<file path="config.mk">
export PLATFORM = ihp-sg13g2
export DESIGN_NAME = uart_apb_fifo
export DESIGN_NICKNAME = d
export VERILOG_FILES = /design/src/rtl/uart_apb_pkg.sv /design/src/rtl/uart_sync_fifo.sv /design/src/rtl/uart_apb_fifo.sv
export SDC_FILE = /design/constraint.sdc
export NUM_CORES = 1
export LEC_CHECK = 0
export ABC_AREA = 1
export BUFFER_PORTS_ARGS = -buffer_cell sg13g2_buf_4
export CORE_MARGIN = 20
export CORE_UTILIZATION = 40
export CTS_BUF_LIST = sg13g2_buf_8
export CTS_CLUSTER_DIAMETER = 50
export DETAILED_ROUTE_END_ITERATION = 16
export GPL_TIMING_DRIVEN = 0
export MAX_ROUTING_LAYER = Metal4
export SKIP_CTS_REPAIR_TIMING = 1
export SYNTH_ARGS = -nofsm -noshare
export SYNTH_HDL_FRONTEND = slang
export SYNTH_HIERARCHICAL = 1
export SYNTH_SLANG_ARGS = --single-unit
</file>
<file path="constraint.sdc">
create_clock -name PCLK -period 3.1 [get_ports PCLK]
set_input_delay 0.31 -clock PCLK [delete_from_list [all_inputs] [get_ports PCLK]]
set_output_delay 0.31 -clock PCLK [all_outputs]
set_load 0.02 [all_outputs]
</file>
<file path="src/rtl/uart_apb_pkg.sv">
// Shared definitions for the APB UART: register map, CTRL layout, STATUS bits,
// FSM states and parity helpers.
package uart_apb_pkg;

    localparam logic [2:0] ADDR_CTRL   = 3'd0;
    localparam logic [2:0] ADDR_BAUD   = 3'd1;
    localparam logic [2:0] ADDR_TXDATA = 3'd2;
    localparam logic [2:0] ADDR_RXDATA = 3'd3;
    localparam logic [2:0] ADDR_STATUS = 3'd4;
    localparam logic [2:0] ADDR_IRQ_EN = 3'd5;

    localparam int unsigned ST_TX_FULL  = 0;
    localparam int unsigned ST_TX_EMPTY = 1;
    localparam int unsigned ST_RX_FULL  = 2;
    localparam int unsigned ST_RX_EMPTY = 3;
    localparam int unsigned ST_TX_BUSY  = 4;
    localparam int unsigned ST_PAR_ERR  = 5;
    localparam int unsigned ST_FRM_ERR  = 6;
    localparam int unsigned ST_OVERRUN  = 7;

    localparam int unsigned BAUD_RESET = 10417;
    localparam int unsigned BAUD_MIN   = 4;

    typedef enum logic [2:0] {S_IDLE, S_START, S_DATA, S_PARITY, S_STOP} uart_state_e;

    typedef enum logic [1:0] {
        PAR_NONE = 2'b00,
        PAR_EVEN = 2'b01,
        PAR_ODD  = 2'b10,
        PAR_RSVD = 2'b11
    } parity_e;

    // CTRL register layout, MSB first
    typedef struct packed {
        logic    loopback;
        logic    stop2;
        parity_e parity;
        logic    rx_clr;
        logic    tx_clr;
        logic    rx_en;
        logic    tx_en;
    } ctrl_t;

    function automatic logic parity_on(input parity_e mode);
        return (mode == PAR_EVEN) || (mode == PAR_ODD);
    endfunction

    function automatic logic parity_bit(input logic [7:0] data, input parity_e mode);
        return (mode == PAR_ODD) ? ~(^data) : (^data);
    endfunction

endpackage

</file>
<file path="src/rtl/uart_sync_fifo.sv">
// Single-clock byte FIFO with synchronous clear; push and pop may coincide.
module uart_sync_fifo #(
    parameter int unsigned DEPTH = 16
) (
    input  logic       clk,
    input  logic       rst_n,
    input  logic       clr,
    input  logic       push,
    input  logic       pop,
    input  logic [7:0] wdata,
    output logic [7:0] rdata,
    output logic       full,
    output logic       empty
);
    localparam int unsigned AW = $clog2(DEPTH);

    logic [7:0]    mem [DEPTH];
    logic [AW-1:0] wr_ptr;
    logic [AW-1:0] rd_ptr;
    logic [AW:0]   count;
    logic          do_push;
    logic          do_pop;

    // A push into a full FIFO is accepted only when a pop frees the slot
    assign do_pop  = pop & ~empty;
    assign do_push = push & (~full | do_pop);
    assign full    = (count == (AW+1)'(DEPTH));
    assign empty   = (count == '0);
    assign rdata   = mem[rd_ptr];

    always_ff @(posedge clk) begin
        if (!rst_n || clr) begin
            wr_ptr <= '0;
            rd_ptr <= '0;
            count  <= '0;
        end else begin
            if (do_push) wr_ptr <= wr_ptr + AW'(1);
            if (do_pop)  rd_ptr <= rd_ptr + AW'(1);
            count <= count + (AW+1)'(do_push) - (AW+1)'(do_pop);
        end
    end

    always_ff @(posedge clk) begin
        if (do_push) mem[wr_ptr] <= wdata;
    end

endmodule

</file>
<file path="src/rtl/uart_apb_fifo.sv">
// APB-attached UART with TX/RX byte FIFOs, optional parity, 1/2 stop bits,
// sticky error flags and a level interrupt.
module uart_apb_fifo
    import uart_apb_pkg::*;
#(
    parameter int unsigned FIFO_DEPTH = 16,
    parameter int unsigned DIV_WIDTH  = 20,
    parameter int unsigned APB_WIDTH  = 32
) (
    input  logic                 PCLK,
    input  logic                 PRESETn,
    input  logic                 PSEL,
    input  logic                 PENABLE,
    input  logic                 PWRITE,
    input  logic [APB_WIDTH-1:0] PADDR,
    input  logic [APB_WIDTH-1:0] PWDATA,
    output logic [APB_WIDTH-1:0] PRDATA,
    output logic                 PREADY,
    output logic                 PSLVERR,
    output logic                 tx,
    input  logic                 rx,
    output logic                 irq
);
    ctrl_t                ctrl;
    logic [DIV_WIDTH-1:0] baud;
    logic [2:0]           irq_en;
    logic                 par_err, frm_err, overrun;
    logic [7:0]           status;

    logic       tx_full, tx_empty, rx_full, rx_empty;
    logic [7:0] tx_head, rx_head;
    logic       access, wr_c, st_w1c_c;
    logic [2:0] addr;
    logic       tx_push_c, tx_pop_c, rx_push_c, rx_pop_c, tx_clr_c, rx_clr_c;
    logic       rx_perr_c, rx_ferr_c;
    logic       unused_bits;

    assign access      = PSEL & PENABLE;
    assign addr        = PADDR[4:2];
    assign wr_c        = access & PWRITE;
    assign st_w1c_c    = wr_c & (addr == ADDR_STATUS);
    assign tx_clr_c    = wr_c & (addr == ADDR_CTRL) & PWDATA[2];
    assign rx_clr_c    = wr_c & (addr == ADDR_CTRL) & PWDATA[3];
    assign PREADY      = 1'b1;
    assign unused_bits = ^{PADDR[APB_WIDTH-1:5], PADDR[1:0], PWDATA[APB_WIDTH-1:DIV_WIDTH]};

    uart_sync_fifo #(.DEPTH(FIFO_DEPTH)) u_tx_fifo (
        .clk(PCLK), .rst_n(PRESETn), .clr(tx_clr_c), .push(tx_push_c), .pop(tx_pop_c),
        .wdata(PWDATA[7:0]), .rdata(tx_head), .full(tx_full), .empty(tx_empty)
    );

    // ---------------- TX FSM ----------------
    uart_state_e          tx_state, tx_state_n;
    logic [DIV_WIDTH-1:0] tx_cnt, tx_cnt_n;
    logic [2:0]           tx_bit, tx_bit_n;
    logic [7:0]           tx_byte, tx_byte_n;
    logic                 tx_stop2, tx_stop2_n, tx_n, tx_end;

    always_ff @(posedge PCLK) begin
        if (!PRESETn) begin
            tx_state <= S_IDLE;
            tx_cnt   <= '0;
            tx_bit   <= '0;
            tx_byte  <= '0;
            tx_stop2 <= 1'b0;
            tx       <= 1'b1;
        end else begin
            tx_state <= tx_state_n;
            tx_cnt   <= tx_cnt_n;
            tx_bit   <= tx_bit_n;
            tx_byte  <= tx_byte_n;
            tx_stop2 <= tx_stop2_n;
            tx       <= tx_n;
        end
    end

    // Bit timer reloads from the live BAUD at every boundary
    always_comb begin
        tx_state_n = tx_state;
        tx_cnt_n   = tx_cnt - DIV_WIDTH'(1);
        tx_bit_n   = tx_bit;
        tx_byte_n  = tx_byte;
        tx_stop2_n = tx_stop2;
        tx_n       = tx;
        tx_pop_c   = 1'b0;
        tx_end     = (tx_cnt == '0);
        case (tx_state)
            S_IDLE: begin
                tx_cnt_n = baud - DIV_WIDTH'(1);
                tx_n     = 1'b1;
                if (ctrl.tx_en && !tx_empty) begin
                    tx_pop_c   = 1'b1;
                    tx_byte_n  = tx_head;
                    tx_state_n = S_START;
                    tx_n       = 1'b0;
                end
            end
            S_START: if (tx_end) begin
                tx_state_n = S_DATA;
                tx_cnt_n   = baud - DIV_WIDTH'(1);
                tx_bit_n   = '0;
                tx_n       = tx_byte[0];
            end
            S_DATA: if (tx_end) begin
                tx_cnt_n = baud - DIV_WIDTH'(1);
                if (tx_bit == 3'd7) begin
                    if (parity_on(ctrl.parity)) begin
                        tx_state_n = S_PARITY;
                        tx_n       = parity_bit(tx_byte, ctrl.parity);
                    end else begin
                        tx_state_n = S_STOP;
                        tx_n       = 1'b1;
                        tx_stop2_n = ctrl.stop2;
                    end
                end else begin
                    tx_bit_n = tx_bit + 3'd1;
                    tx_n     = tx_byte[tx_bit_n];
                end
            end
            S_PARITY: if (tx_end) begin
                tx_state_n = S_STOP;
                tx_cnt_n   = baud - DIV_WIDTH'(1);
                tx_n       = 1'b1;
                tx_stop2_n = ctrl.stop2;
            end
            S_STOP: if (tx_end) begin
                tx_cnt_n = baud - DIV_WIDTH'(1);
                if (tx_stop2) tx_stop2_n = 1'b0;
                else          tx_state_n = S_IDLE;
            end
            default: tx_state_n = S_IDLE;
        endcase
    end

    // ---------------- RX FSM ----------------
    uart_state_e          rx_state, rx_state_n;
    logic [DIV_WIDTH-1:0] rx_cnt, rx_cnt_n;
    logic [2:0]           rx_bit, rx_bit_n;
    logic [7:0]           rx_shift, rx_shift_n;
    logic                 rx_perr, rx_perr_n, rx_end;
    logic                 rx_s1, rx_s2, rx_prev;

    always_ff @(posedge PCLK) begin
        if (!PRESETn) begin
            rx_s1    <= 1'b1;
            rx_s2    <= 1'b1;
            rx_prev  <= 1'b1;
            rx_state <= S_IDLE;
            rx_cnt   <= '0;
            rx_bit   <= '0;
            rx_shift <= '0;
            rx_perr  <= 1'b0;
        end else begin
            rx_s1    <= ctrl.loopback ? tx : rx;
            rx_s2    <= rx_s1;
            rx_prev  <= rx_s2;
            rx_state <= rx_state_n;
            rx_cnt   <= rx_cnt_n;
            rx_bit   <= rx_bit_n;
            rx_shift <= rx_shift_n;
            rx_perr  <= rx_perr_n;
        end
    end

    always_comb begin
        rx_state_n = rx_state;
        rx_cnt_n   = rx_cnt - DIV_WIDTH'(1);
        rx_bit_n   = rx_bit;
        rx_shift_n = rx_shift;
        rx_perr_n  = rx_perr;
        rx_push_c  = 1'b0;
        rx_perr_c  = 1'b0;
        rx_ferr_c  = 1'b0;
        rx_end     = (rx_cnt == '0);
        if (!ctrl.rx_en) begin
            rx_state_n = S_IDLE;
        end else begin
            case (rx_state)
                S_IDLE: begin
                    rx_cnt_n  = (baud >> 1) - DIV_WIDTH'(1);
                    rx_perr_n = 1'b0;
                    if (rx_prev && !rx_s2) rx_state_n = S_START;
                end
                S_START: if (rx_end) begin
                    rx_cnt_n   = baud - DIV_WIDTH'(1);
                    rx_bit_n   = '0;
                    rx_state_n = rx_s2 ? S_IDLE : S_DATA;
                end
                S_DATA: if (rx_end) begin
                    rx_cnt_n   = baud - DIV_WIDTH'(1);
                    rx_shift_n = {rx_s2, rx_shift[7:1]};
                    rx_bit_n   = rx_bit + 3'd1;
                    if (rx_bit == 3'd7)
                        rx_state_n = parity_on(ctrl.parity) ? S_PARITY : S_STOP;
                end
                S_PARITY: if (rx_end) begin
                    rx_cnt_n   = baud - DIV_WIDTH'(1);
                    rx_perr_n  = (rx_s2 != parity_bit(rx_shift, ctrl.parity));
                    rx_state_n = S_STOP;
                end
                S_STOP: if (rx_end) begin
                    rx_push_c  = 1'b1;
                    rx_perr_c  = rx_perr;
                    rx_ferr_c  = ~rx_s2;
                    rx_state_n = S_IDLE;
                end
                default: rx_state_n = S_IDLE;
            endcase
        end
    end

    uart_sync_fifo #(.DEPTH(FIFO_DEPTH)) u_rx_fifo (
        .clk(PCLK), .rst_n(PRESETn), .clr(rx_clr_c), .push(rx_push_c), .pop(rx_pop_c),
        .wdata(rx_shift), .rdata(rx_head), .full(rx_full), .empty(rx_empty)
    );

    // ---------------- APB registers ----------------
    always_comb begin
        status              = '0;
        status[ST_TX_FULL]  = tx_full;
        status[ST_TX_EMPTY] = tx_empty;
        status[ST_RX_FULL]  = rx_full;
        status[ST_RX_EMPTY] = rx_empty;
        status[ST_TX_BUSY]  = (tx_state != S_IDLE);
        status[ST_PAR_ERR]  = par_err;
        status[ST_FRM_ERR]  = frm_err;
        status[ST_OVERRUN]  = overrun;
    end

    always_comb begin
        PRDATA    = '0;
        PSLVERR   = 1'b0;
        tx_push_c = 1'b0;
        rx_pop_c  = 1'b0;
        if (access) begin
            case (addr)
                ADDR_CTRL:   if (!PWRITE) PRDATA = APB_WIDTH'(ctrl);
                ADDR_BAUD:   if (!PWRITE) PRDATA = APB_WIDTH'(baud);
                ADDR_TXDATA: if (PWRITE) begin
                    tx_push_c = 1'b1;
                    PSLVERR   = tx_full & ~tx_pop_c;
                end
                ADDR_RXDATA: if (!PWRITE) begin
                    if (rx_empty) begin
                        PSLVERR = 1'b1;
                    end else begin
                        PRDATA   = APB_WIDTH'(rx_head);
                        rx_pop_c = 1'b1;
                    end
                end
                ADDR_STATUS: if (!PWRITE) PRDATA = APB_WIDTH'(status);
                ADDR_IRQ_EN: if (!PWRITE) PRDATA = APB_WIDTH'(irq_en);
                default:     PSLVERR = 1'b1;
            endcase
        end
    end

    always_ff @(posedge PCLK) begin
        if (!PRESETn) begin
            ctrl    <= '0;
            baud    <= DIV_WIDTH'(BAUD_RESET);
            irq_en  <= '0;
            par_err <= 1'b0;
            frm_err <= 1'b0;
            overrun <= 1'b0;
            irq     <= 1'b0;
        end else begin
            if (wr_c && addr == ADDR_CTRL)
                ctrl <= ctrl_t'({PWDATA[7:4], 2'b00, PWDATA[1:0]});
            if (wr_c && addr == ADDR_BAUD)
                baud <= (PWDATA[DIV_WIDTH-1:0] < DIV_WIDTH'(BAUD_MIN)) ?
                        DIV_WIDTH'(BAUD_MIN) : PWDATA[DIV_WIDTH-1:0];
            if (wr_c && addr == ADDR_IRQ_EN)
                irq_en <= PWDATA[2:0];
            // New error events win over a same-cycle write-1-to-clear
            par_err <= rx_perr_c | (par_err & ~(st_w1c_c & PWDATA[ST_PAR_ERR]));
            frm_err <= rx_ferr_c | (frm_err & ~(st_w1c_c & PWDATA[ST_FRM_ERR]));
            overrun <= (rx_push_c & rx_full & ~rx_pop_c) |
                       (overrun & ~(st_w1c_c & PWDATA[ST_OVERRUN]));
            irq     <= (irq_en[0] & ~rx_empty) | (irq_en[1] & tx_empty) |
                       (irq_en[2] & (par_err | frm_err | overrun));
        end
    end

endmodule

</file>
=== Word level (Yosys, flattened, before mapping) ===
Memories as Yosys holds them, arrays and structs flattened. A register that Yosys moved wholly into a read port is not among the register bits.
Index checks and enable logic that the tools add are counted.
W data, S select, Z words.

* Output and inout bits: 36
* Logic and storage cells: 252
* Memories: 2
* Register bits after elaboration: 125
* RAM bits: 256
* Bits of input ports: 70

* Equality and inequality tests: 35
* Bitwise logic cells: 43
* Reduce and logical (&&, ||, !) cells: 40
* Add/subtract/negate cells: 14
* Magnitude comparators: 2
* Multiplexer cells: 86

{| class="wikitable"
|+ Memories
! name !! words !! bits a word !! read ports !! clocked after Yosys merged registers in !! write ports !! line !! RTL
|-
| u_rx_fifo.mem || 16 || 8 || 1 || 1 || 1 || uart_sync_fifo.sv:17 || <nowiki>logic [7:0] mem [DEPTH];</nowiki>
|-
| u_tx_fifo.mem || 16 || 8 || 1 || 1 || 1 || uart_sync_fifo.sv:17 ||
|}

{| class="wikitable"
|+ Operator list
! cell !! number
|-
| $mux W20 || 6
|-
| $pmux W20 S5 || 1
|-
| $pmux W20 S2 || 2
|-
| $sub A20 B1 Y20 const B || 3
|-
| $mux W3 || 19
|-
| $mux W1 || 42
|-
| $logic_not A20 Y1 || 2
|-
| $mux W8 || 4
|-
| $ne A2 B2 Y1 const B || 15
|-
| $pmux W3 S5 || 2
|-
| $and A1 B1 Y1 || 22
|-
| $lt A20 B3 Y1 const B || 1
|-
| $sub A19 B1 Y20 const B || 1
|-
| $eq A3 B2 Y1 const B || 6
|-
| $eq A3 B3 Y1 const B || 6
|-
| $add A4 B1 Y4 const B || 4
|-
| $reduce_xor A8 Y1 || 2
|-
| $not A1 Y1 || 12
|-
| $pmux W3 S2 || 2
|-
| $reduce_and A4 Y1 || 3
|-
| $reduce_and A6 Y1 || 2
|-
| $add A5 B1 Y5 || 2
|-
| $eq A5 B5 Y1 const B || 2
|-
| $logic_not A5 Y1 || 2
|-
| other kinds (26) || 57
|}

=== Depth between registers and ports, before layout ===
Gate-level depths: netlist (run 1).

* Word-level depth: 10
* Depth in mapped cells: 20
* Depth with buffers taken out: 18

=== By module ===
The synthesis (run 1) kept the hierarchy.

{| class="wikitable"
|+ By module, submodules not included
! module !! cells an instance !! sequential area each (um2) !! instances !! area an instance (um2)
|-
| uart_sync_fifo (u_tx_fifo) || 811 || 7,103.4 || 1 || 12,733.3
|-
| uart_sync_fifo (u_rx_fifo) || 808 || 7,103.4 || 1 || 12,562.8
|-
| uart_apb_fifo || 915 || 5,241.8 || 1 || 12,295.2
|}

=== Least setup slack after synthesis (run 1) ===
No wires, ideal clock.

* Path kind: register to register
* Start point: reg rx_cnt[1]
* End point: mem u_rx_fifo.mem[11][1]
* Period minus slack after synthesis: 2.582 ns
* Setup time: 0.128 ns
* Slack: 0.518 ns
* Stages on the path, launching flop included: 20
* Path buffers: 3
* Required time: 2.972 ns
* Data arrival time: 2.454 ns
* Cell sequence: dfrbpq_1 nor2_2 nand4_1 nor3_2 nand3_1 nor3_2 and2_2 nand3_1 buf_4 nor3_2 nand4_1 buf_2 nor3_2 nand2_2 inv_1 nand2_2 nor2_2 nand2_2 buf_4 o21ai_1

* Word-level cells in the longest chain between the ends: 7

{| class="wikitable"
|+ RTL lines
! item !! line !! RTL
|-
| start, declared || uart_apb_fifo.sv:137 || <nowiki>logic [DIV_WIDTH-1:0] rx_cnt, rx_cnt_n;</nowiki>
|-
| start signal, assigned || uart_apb_fifo.sv:158 || <nowiki>rx_cnt <= rx_cnt_n;</nowiki>
|-
| $logic_not A20 Y1 || uart_apb_fifo.sv:174 || <nowiki>rx_end = (rx_cnt == '0);</nowiki>
|-
| $mux W1 || uart_apb_fifo.sv:201 || <nowiki>S_STOP: if (rx_end) begin</nowiki>
|-
| $mux W1 || uart_apb_fifo.sv:178 || <nowiki>case (rx_state)</nowiki>
|-
| $mux W1 || uart_apb_fifo.sv:175 || <nowiki>if (!ctrl.rx_en) begin</nowiki>
|-
| via rx_push_c || uart_apb_fifo.sv:34 || <nowiki>logic tx_push_c, tx_pop_c, rx_push_c, rx_pop_c, tx_clr_c, rx_clr_c;</nowiki>
|-
| $and A1 B1 Y1 || uart_sync_fifo.sv:26 || <nowiki>assign do_push = push & (~full | do_pop);</nowiki>
|-
| $mux W1 || uart_sync_fifo.sv:44 || <nowiki>if (do_push) mem[wr_ptr] <= wdata;</nowiki>
|-
| $mux W1 (not written as such) || uart_sync_fifo.sv:44 ||
|-
| end, declared || uart_sync_fifo.sv:17 ||
|}

The timed path passes the listed nets, and every way through them passes these cells.

=== Final worst setup path (run 1) ===
* Start point: reg rx_cnt[1]
* End point: mem u_rx_fifo.mem[1][5]

The elaborated chain is that of the path after synthesis.

==> run_results.csv, run 1 <==
group,metric,value,unit
yosys,synth_cells,2534,
grt,grt_max_degree,17,
min_path,hold_start,"PWDATA[19]",
yosys,synthesis.area,37600,µm²
detailed_routing,antenna_left,0,
grt,grt-busiest-layer,"Metal2",
critical_path,worstSetupEndpointType,"register",
sta,worst_pin_slew,0.385,ns
final_layout,fin_cells,3346,
power,powerDensity,281,nW/µm²
min_path,worstHoldPathCells,3,
power,power_leakage,3110,nW
power,p_switching,0.00251,W
final_layout,regArea,19500,µm²
detailed_routing,drc_errors,0,
sta,timing.hold.ws,0.134,ns
floorplanning,initial_core_util,40.6,%
sta,fin_crit_sh,97.9,%
clock_network,h-tree-depth,4,
grt,grtUsagemetal4,0.651,%
grt,gr-total-overflow,0,
floorplanning,fp.dieW,347,µm
critical_path,r2r_start,"rx_cnt[1]",
detailed_routing,wl_per_cell,26.4,µm
sta,maxSlewHeadroom,84.7,%
detailed_routing,viasPerCell,5.82,
grt,antenna_found_initial,0,
clock_network,cts-root-buf,"buf_8",
floorplanning,die_y,347,µm
grt,grt_use_metal3,14.4,%
sta,fin_crit,3.04,ns
placed_design,placed_cells,3120,
detailed_routing,drtIter0Drc,1182,
final_layout,drive_above_1_share,10.2,%
placed_design,dp_hpwl,68300,µm
critical_path,cp_slowest_cell,"nand3_1",
detailed_routing,dr_wl_metal3,37100,µm
yosys,synth_area_leader_cell,"dfrbpq_1",
critical_path,arrival,3.27,ns
yosys,synth_area_leaders,"dfrbpq_1 52%, o21ai_1 10%, nand2_1 8.4%",
clock_network,clockBufferDepth,3,
critical_path,r2r-end,"u_rx_fifo/mem[1][5]",
sta,fanout_violations,1,
power,power.internal,0.0104,W
critical_path,slowest_delay,0.20,ns
floorplanning,io_pins,106,
placed_design,io_buffers,50,
clock_network,insertion_delay,0.38,ns
final_layout,layout_commonest_cell,"nand2_1",
critical_path,startpoint_type,"register",
grt,use_metal2,23.4,%
grt,grt_pass1_wl,133000,µm
yosys,synth_area_per_cell,14.8,µm²
grt,grt_use_total,13.0,%
critical_path,r2r_slack,0.06,ns
yosys,ys_warn_count,5,
floorplanning,placementRows,80,
final_layout,layout.nets,3363,
detailed_routing,firstDrtPassIters,5,
floorplanning,tap_cells,0,
power,p_clk_share,34.1,%
grt,grt_pass1_vias,19055,
sta,fmax,0.329,GHz
sta,fin_worst_skew,0.0251,ns
floorplanning,core,92600,µm²
yosys,seq_area_frac_synth,51.7,%
status,status,"finished, violations left",
critical_path,critical_path_required,3.33,ns
critical_path,critical_path.cell_chain,"nor2_2 -> nand4_1 -> buf_4 -> nor3_2 -> nand3_1 -> nor3_2 -> and2_2 -> nand3_1 -> buf_4 -> nor3_2 -> nand4_1 -> buf_4 -> nor3_2 -> buf_8 -> nand2_2 -> inv_2 -> nand2_2 -> nor2_2 -> buf_8 -> nand2_2 -> buf_2 -> buf_4 -> o21ai_1",
sta,final_max_slew_viol_count,0,
yosys,synth-seq-cells,397,
detailed_routing,drt-metal2-wl,45000,µm
floorplanning,die_area,120000,µm²
detailed_routing,drt_wl_total,88200,µm
yosys,synth_top_area_share,51.7,%
critical_path,critPathMaxFanout,8,
detailed_routing,vias,19479,
placed_design,gp_congestion,0.567,
run,maxCapViolCount,0,
clock_network,numCtsBuffers,93,
clock_network,cts_tree,"built",
yosys,ys_types,33,
final_layout,final_cell_mix,"427 x nand2_1, 425 x o21ai_1, 398 x tiehi",
final_layout,nFillCells,5506,
min_path,hp-class,"primary input to register",
clock_network,clk_pin_slew_worst_paths,0.03,ns
power,power_frac_seq,56.8,%
final_layout,area_growth,22.2,%
final_layout,multi_input_area,15400,µm²
min_path,min_to,"baud[19]",
critical_path,criticalPathCategory,"register to register",
sta,hold_violations,0,
status,violations,"max-fanout violations",
power,vdd_ir_drop_max,6.25,mV
power,swShare,19.4,%
yosys,synth_flop_cell,"dfrbpq_1",
power,combPwrFrac,9.2,%
critical_path,r2r_cells,23,
sta,setup_viol,0,
detailed_routing,route.metal4.wl,6150,µm
clock_network,cts_sinks,397,
final_layout,diodes,0,
final cells by class:
type / count / area share (%)
Sequential cell: 397 / 42.4
Timing Repair Buffer: 258 / 5.18
Buffer: 157 / 3.02
Tie cell: 410 / 6.48
Clock inverter: 37 / 0.703
Inverter: 257 / 3.07
Multi-Input combinational cell: 1719 / 33.5
Clock buffer: 111 / 5.70
worst max-delay path by stage:
stage	cells past startpoint	end	start
after floorplan	19	u_rx_fifo/mem[11][1]	rx_cnt[1]
after CTS	20	u_rx_fifo/mem[3][6]	rx_cnt[1]
final	23	u_rx_fifo/mem[1][5]	rx_cnt[1]
after detailed placement	20	u_rx_fifo/mem[3][2]	rx_cnt[1]
after global routing	24	u_rx_fifo/mem[1][7]	rx_cnt[0]
after global placement	17	u_rx_fifo/mem[8][1]	rx_cnt[0]
power groups by stage:
stage | Combinational (W) | Sequential, W | Clock [W]
after floorplan | 0.000806 | 0.00736 | 0
after global placement | 0.00103 | 0.00737 | 0
after detailed placement | 0.00110 | 0.00738 | 0
after CTS | 0.00111 | 0.00731 | 0.00441
after global routing | 0.00132 | 0.00732 | 0.00464
final | 0.00118 | 0.00732 | 0.00439
state kept, by name, summed over array words and instances (netlist names), 4 cells and up, named ones only:
| name | flops |
|---|---|
| rx_cnt | 20 |
| u_rx_fifo/count | 5 |
| tx_cnt | 20 |
| u_tx_fifo/rd_ptr | 4 |
| u_tx_fifo/mem | 128 |
| tx_byte | 8 |
| ctrl | 6 |
| rx_shift | 8 |
| u_rx_fifo/rd_ptr | 4 |
| u_rx_fifo/wr_ptr | 4 |
| baud | 20 |
| u_rx_fifo/mem | 128 |
| u_tx_fifo/wr_ptr | 4 |
| u_tx_fifo/count | 5 |
stage by stage:
stage / setup TNS [ns] / instance area, µm² / util (%) / setup WS (ns) / total power (W)
global route: -4.99 / 45900 / 49.6 / -0.109 / 0.0133
CTS: -38.86 / 45100 / 48.8 / -0.431 / 0.0128
global placement: -23.57 / 41300 / 44.6 / -0.237 / 0.00841
finish: 0 / 45900 / 49.6 / 0.0641 / 0.0129
floorplan: 0 / 40500 / - / 0.518 / 0.00816
detailed placement: -35.64 / 42200 / 45.6 / -0.412 / 0.00848
routing by layer:
metal   part of all wire (%)  vias up
Metal1                     -     9852
Metal2                    51     8912
Metal3                    42      715
Metal4                   7.0        0
Metal5                     0        -
critical path, delay by kind of cell (launching register included):
family                 cells  cell delay [ns]
AND/OR/NAND/NOR           14             1.78
buffers and inverters      8             0.84
flip-flops                 1             0.19
AO/OA/AOI/OAI              1             0.09
kinds of logic after synthesis:
family,Yosys count,share of synthesized area (%)
flops,397,51.7
simple gates,947,20.9
buf+inv,414,7.35
other cells,4,0.0772
xor+xnor,66,2.55
compound gates,706,17.4
synthesized netlist by cell type, types with 3 or more instances:
cell type,instances
a21oi_1,229
inv_2,6
nand3_1,170
buf_8,6
nor2_2,16
nor2_1,123
nand3b_1,3
xor2_1,11
nor3_1,36
inv_1,251
o21ai_1,425
nand2b_1,61
xnor2_1,55
buf_2,28
a22oi_1,33
and2_1,9
nor4_1,5
a21o_1,14
nor2b_2,6
nand4_1,11
a221oi_1,3
nand2_2,37
nor3_2,15
buf_4,9
nand2_1,435
dfrbpq_1,397
buf_1,114
nor2b_1,18
tiehi,3
No activity file was read; power rests on OpenSTA's default activity.
==> inputs of run 2 (changes only) <==
- BUFFER_PORTS_ARGS: -buffer_cell sg13g2_buf_4 -> unset
- DONT_BUFFER_PORTS: unset -> 1
- GPL_TIMING_DRIVEN: 0 -> unset
==> run_results.csv, run 2 (synthesized netlist as in run 1, its figures left out) <==
group,metric,value,unit
sta,worst_pin_slew,0.432,ns
sta,hold_violations,0,
sta,final_max_slew_viol_count,0,
final_layout,reg_top3,"u_rx_fifo/mem x128, u_tx_fifo/mem x128",
final_layout,final_cell_mix,"435 x nand2_1, 425 x o21ai_1, 398 x tiehi",
detailed_routing,drc_errors,0,
min_path,worstHoldPathCells,2,
critical_path,r2r_slack,0.33,ns
clock_network,numCtsBuffers,91,
grt,grt_use_total,10.7,%
floorplanning,io_pins,106,
detailed_routing,drtIter0Drc,910,
floorplanning,placementRows,80,
placed_design,gp_congestion,0.561,
clock_network,cts_tree,"built",
detailed_routing,vias,17875,
clock_network,clockBufferDepth,3,
critical_path,startpoint_type,"register",
grt,grt_pass1_wl,114000,µm
clock_network,cts-root-buf,"buf_8",
grt,antenna_found_initial,0,
sta,fanout_violations,1,
min_path,hp-class,"primary input to register",
final_layout,layout.nets,3162,
detailed_routing,viasPerCell,5.69,
floorplanning,tap_cells,0,
grt,grt_pass1_vias,17780,
power,power_leakage,3220,nW
critical_path,r2r_start,"rx_cnt[1]",
floorplanning,core,92600,µm²
detailed_routing,firstDrtPassIters,5,
final_layout,diodes,0,
sta,maxSlewHeadroom,82.8,%
sta,fin_crit,2.77,ns
grt,grt_max_degree,53,
critical_path,worstSetupEndpointType,"register",
sta,finalSetupTns,0,ns
sta,rsz0062_at_grt,"false",
detailed_routing,antenna_left,0,
detailed_routing,wl_per_cell,23.1,µm
sta,fmax,0.360,GHz
sta,fin_crit_sh,89.5,%
floorplanning,die_y,347,µm
min_path,min_to,"baud[3]",
sta,fin_worst_skew,0.0135,ns
status,violations,"max-fanout violations",
min_path,hold_start,"PRESETn",
final_layout,layout_commonest_cell,"nand2_1",
placed_design,io_buffers,0,
floorplanning,fp.dieW,347,µm
final_layout,area_growth,16.2,%
final_layout,final_util,47.2,%
floorplanning,die_area,120000,µm²
clock_network,insertion_delay,0.37,ns
critical_path,critical_path_required,3.33,ns
critical_path,arrival,3.00,ns
placed_design,dp_hpwl,55600,µm
critical_path,criticalPathCategory,"register to register",
final_layout,drive_above_1_share,7.32,%
critical_path,critPathMaxFanout,8,
detailed_routing,drt_wl_total,72700,µm
sta,setup_viol,0,
power,powerDensity,287,nW/µm²
clock_network,h-tree-depth,4,
status,status,"finished, violations left",
clock_network,cts_sinks,397,
floorplanning,initial_core_util,40.6,%
run,maxCapViolCount,0,
critical_path,r2r-end,"u_rx_fifo/mem[7][7]",
power,vdd_ir_drop_max,4.99,mV
clock_network,clk_pin_slew_worst_paths,0.03,ns
critical_path,r2r_cells,18,
grt,gr-total-overflow,0,
[run 2: per-layer routing]
metal   global-route usage [%]  routed length (µm)  vias up
Metal1                       -                   -     9442
Metal3                    12.0               30600      422
Metal4                   0.203                3060        0
Metal5                       -                   0        -
Metal2                    19.6               39000     8011
[run 2: area by class of cell]
type,instances,area (µm²)
clock buffers,104,2450
multi-input cells,1719,15400
repair buffers,216,1670
clock inverters,41,354
flip-flops and latches,397,19400
tie cells,410,2980
fillers,5572,48900
inverters,257,1410
[run 2: worst max-delay path: stages, from the launching register on]
cell      delay [ns]
dfrbpq_1        0.20
nor2_2          0.09
nand4_1         0.16
nor3_2          0.12
nand3_1         0.14
nor3_2          0.13
and2_2          0.16
nand3_1         0.15
nor3_2          0.15
nand4_1         0.14
buf_1           0.14
nor3_2          0.15
nand2_2         0.13
inv_1           0.08
nand2_2         0.10
nor2_2          0.18
nand2_2         0.17
buf_4           0.14
o21ai_1         0.10
[run 2: per-stage QoR]
step,area (µm²),cells,total power (W),setup WS [ns],hold WS [ns]
after floorplan,40500,2940,0.00816,0.518,0.253
after detailed placement,40700,2990,0.00837,0.225,0.273
after global routing,43700,3144,0.0129,0.00411,0.00458
final,43700,3144,0.0125,0.325,0.0455
after global placement,40700,2990,0.00834,0.298,0.266
after CTS,43500,3135,0.0125,0.176,0.00386
[run 2: worst max path at each step]
stage,depth (start not counted),slack (ns),start,end
floorplan,19,0.52,rx_cnt[1],u_rx_fifo/mem[11][1]
CTS,18,0.18,rx_cnt[1],u_rx_fifo/mem[13][1]
finish,18,0.33,rx_cnt[1],u_rx_fifo/mem[7][7]
detailed placement,18,0.22,rx_cnt[0],u_rx_fifo/mem[13][1]
global route,18,0.004,rx_cnt[0],u_rx_fifo/mem[7][7]
global placement,18,0.30,rx_cnt[0],u_rx_fifo/mem[5][7]
[run 2: power by group]
part | switching [W] | internal, W | total (W)
clock | 0.00163 | 0.00255 | 0.00418
combinational | 0.000652 | 0.000359 | 0.00101
sequential | 0.000100 | 0.00723 | 0.00733
==> inputs of run 3 (changes only) <==
- ABC_AREA: 1 -> 0
==> run_results.csv, run 3 <==
group,metric,value,unit
yosys,synthesis.area,38300,µm²
sta,fin_crit_sh,83.9,%
final_layout,drive_above_1_share,6.35,%
critical_path,worstSetupEndpointType,"register",
final_layout,reg_top3,"u_rx_fifo/mem x128, u_tx_fifo/mem x128",
critical_path,cp_slowest_cell,"nor4_1",
detailed_routing,drt_wl_total,69500,µm
sta,fin_crit,2.60,ns
floorplanning,fp.dieW,350,µm
final_layout,diodes,0,
grt,grt_max_degree,45,
floorplanning,core,94600,µm²
yosys,seq_area_frac_synth,50.7,%
final_layout,layout.nets,2338,
critical_path,r2r_cells,10,
yosys,synth_area_leader_cell,"dfrbpq_1",
placed_design,post_dp_cell_area,39800,µm²
critical_path,startpoint_type,"register",
min_path,hp-class,"primary input to register",
critical_path,r2r_slack,0.50,ns
floorplanning,placementRows,81,
yosys,synth_commonest_cells,"397 x dfrbpq_1, 276 x mux2_1, 125 x nand2_1",
placed_design,io_buffers,0,
yosys,synth_area_per_cell,20.4,µm²
sta,fmax,0.384,GHz
sta,maxSlewHeadroom,66.6,%
placed_design,dp_hpwl,51000,µm
final_layout,postLayoutCellArea,42100,µm²
grt,grt_pass1_wl,107000,µm
floorplanning,initial_core_util,40.5,%
detailed_routing,antenna_left,0,
run,maxCapViolCount,0,
grt,antenna_found_initial,1,
clock_network,clockBufferDepth,3,
clock_network,cts_sinks,397,
floorplanning,die_y,350,µm
placed_design,gp_congestion,0.593,
clock_network,insertion_delay,0.35,ns
power,vdd_ir_drop_max,3.00,mV
critical_path,critical_path_required,3.33,ns
floorplanning,die_area,122000,µm²
final_layout,layout_commonest_cell,"tiehi",
critical_path,criticalPathCategory,"register to register",
sta,finalSetupTns,0,ns
yosys,synth_flop_cell,"dfrbpq_1",
floorplanning,tap_cells,0,
power,powerDensity,264,nW/µm²
critical_path,r2r_start,"rx_cnt[0]",
critical_path,crit_end,"u_rx_fifo/mem[9][5]",
yosys,synth_area_leaders,"dfrbpq_1 51%, mux2_1 13%, mux4_1 6.4%",
yosys,synth_cells,1876,
sta,worst_pin_slew,0.838,ns
critical_path,r2r-end,"u_rx_fifo/mem[9][5]",
yosys,synth_top_area_share,50.7,%
grt,grt_pass1_vias,14946,
yosys,synth-seq-cells,397,
critical_path,critical_path.cell_chain,"nor4_1 -> and4_1 -> and3_2 -> nand4_1 -> inv_1 -> inv_1 -> nor3_1 -> nand4_1 -> buf_1 -> mux2_2",
yosys,ys_types,43,
detailed_routing,firstDrtPassIters,4,
clock_network,clk_pin_slew_worst_paths,0.03,ns
clock_network,cts-root-buf,"buf_8",
detailed_routing,drtIter0Drc,854,
critical_path,arrival,2.83,ns
detailed_routing,viasPerCell,6.26,
grt,gr-total-overflow,0,
critical_path,critPathMaxFanout,8,
floorplanning,io_pins,106,
sta,fanout_violations,1,
grt,grt_use_total,10.2,%
sta,fin_worst_skew,0.0116,ns
yosys,yosys.cell_count.top_type,"dfrbpq_1",
final_layout,area_growth,9.70,%
status,status,"finished, violations left",
detailed_routing,wl_per_cell,30.2,µm
status,violations,"max-fanout violations",
power,power_leakage,3500,nW
detailed_routing,drc_errors,0,
detailed_routing,vias,14387,
sta,rsz0062_at_grt,"false",
critical_path,startpoint,"rx_cnt[0]",
yosys,ys_warn_count,5,
sta,hold_violations,0,
sta,setup_viol,0,
clock_network,h-tree-depth,4,
sta,final_max_slew_viol_count,0,
clock_network,numCtsBuffers,80,
critical_path,slowest_delay,0.35,ns
final_layout,nFillCells,5440,
clock_network,cts_tree,"built",
final_layout,final_cell_mix,"398 x tiehi, 397 x dfrbpq_1, 276 x mux2_1",
## run 3: final cells by class
cell class	count	area [µm²]	share of cell area (%)
Clock buffer	85	2000	4.77
Tie cell	410	2980	7.07
Multi-Input combinational cell	1227	16400	38.9
Clock inverter	28	225	0.535
Inverter	40	221	0.526
Timing Repair Buffer	112	820	1.95
Sequential cell	397	19400	46.2
## run 3: per-layer routing
layer / GRT usage, % / vias to the layer above / wire length (µm)
Metal1: - / 7386 / -
Metal4: 0.235 / 0 / 2070
Metal5: - / - / 0
Metal2: 18.5 / 6722 / 37500
Metal3: 11.5 / 279 / 29800
## run 3: cells by family (layout without fill, tap and decap cells)
logic type,after synthesis,after routing,share of synthesized area [%]
compound gates,247,247,6.44
buf+inv,248,265,6.51
xor+xnor,78,78,2.95
simple gates,554,554,13.5
mux,348,348,19.8
flops,397,397,50.7
other cells,4,410,0.0757
## run 3: where the power goes
| group | switching (W) | internal (W) |
|---|---|---|
| Combinational | 0.000284 | 0.000182 |
| Sequential | 0.0000553 | 0.00706 |
| Clock | 0.00146 | 0.00207 |
## run 3: per-stage QoR
stage	power, W	hold slack, ns	std cells	setup slack (ns)	utilization [%]
final	0.0111	0.0499	2299	0.498	44.5
after global routing	0.0114	0.0126	2299	0.309	44.5
after detailed placement	0.00763	0.264	2186	0.520	42.1
after CTS	0.0111	0.0250	2299	0.492	44.5
after global placement	0.00762	0.257	2186	0.612	42.1
after floorplan	0.00756	0.253	2282	1.09	-
## run 3: worst max-delay path, delay by kind of cell, from the launching register on
| family | cells | cell delay (ns) |
|---|---|---|
| multiplexers | 1 | 0.21 |
| AND/OR/NAND/NOR | 6 | 1.55 |
| buffers and inverters | 3 | 0.50 |
| flip-flops | 1 | 0.22 |
## run 3: how the worst min path moves through the flow
stage,from,end,slack (ns),depth (start not counted)
floorplan,rx_s1,rx_s2,0.25,1
global placement,rx_s1,rx_s2,0.26,1
detailed placement,rx_s1,rx_s2,0.26,1
CTS,PRESETn,baud[13],0.02,1
global route,PRESETn,baud[13],0.01,1
finish,PRESETn,baud[13],0.05,1
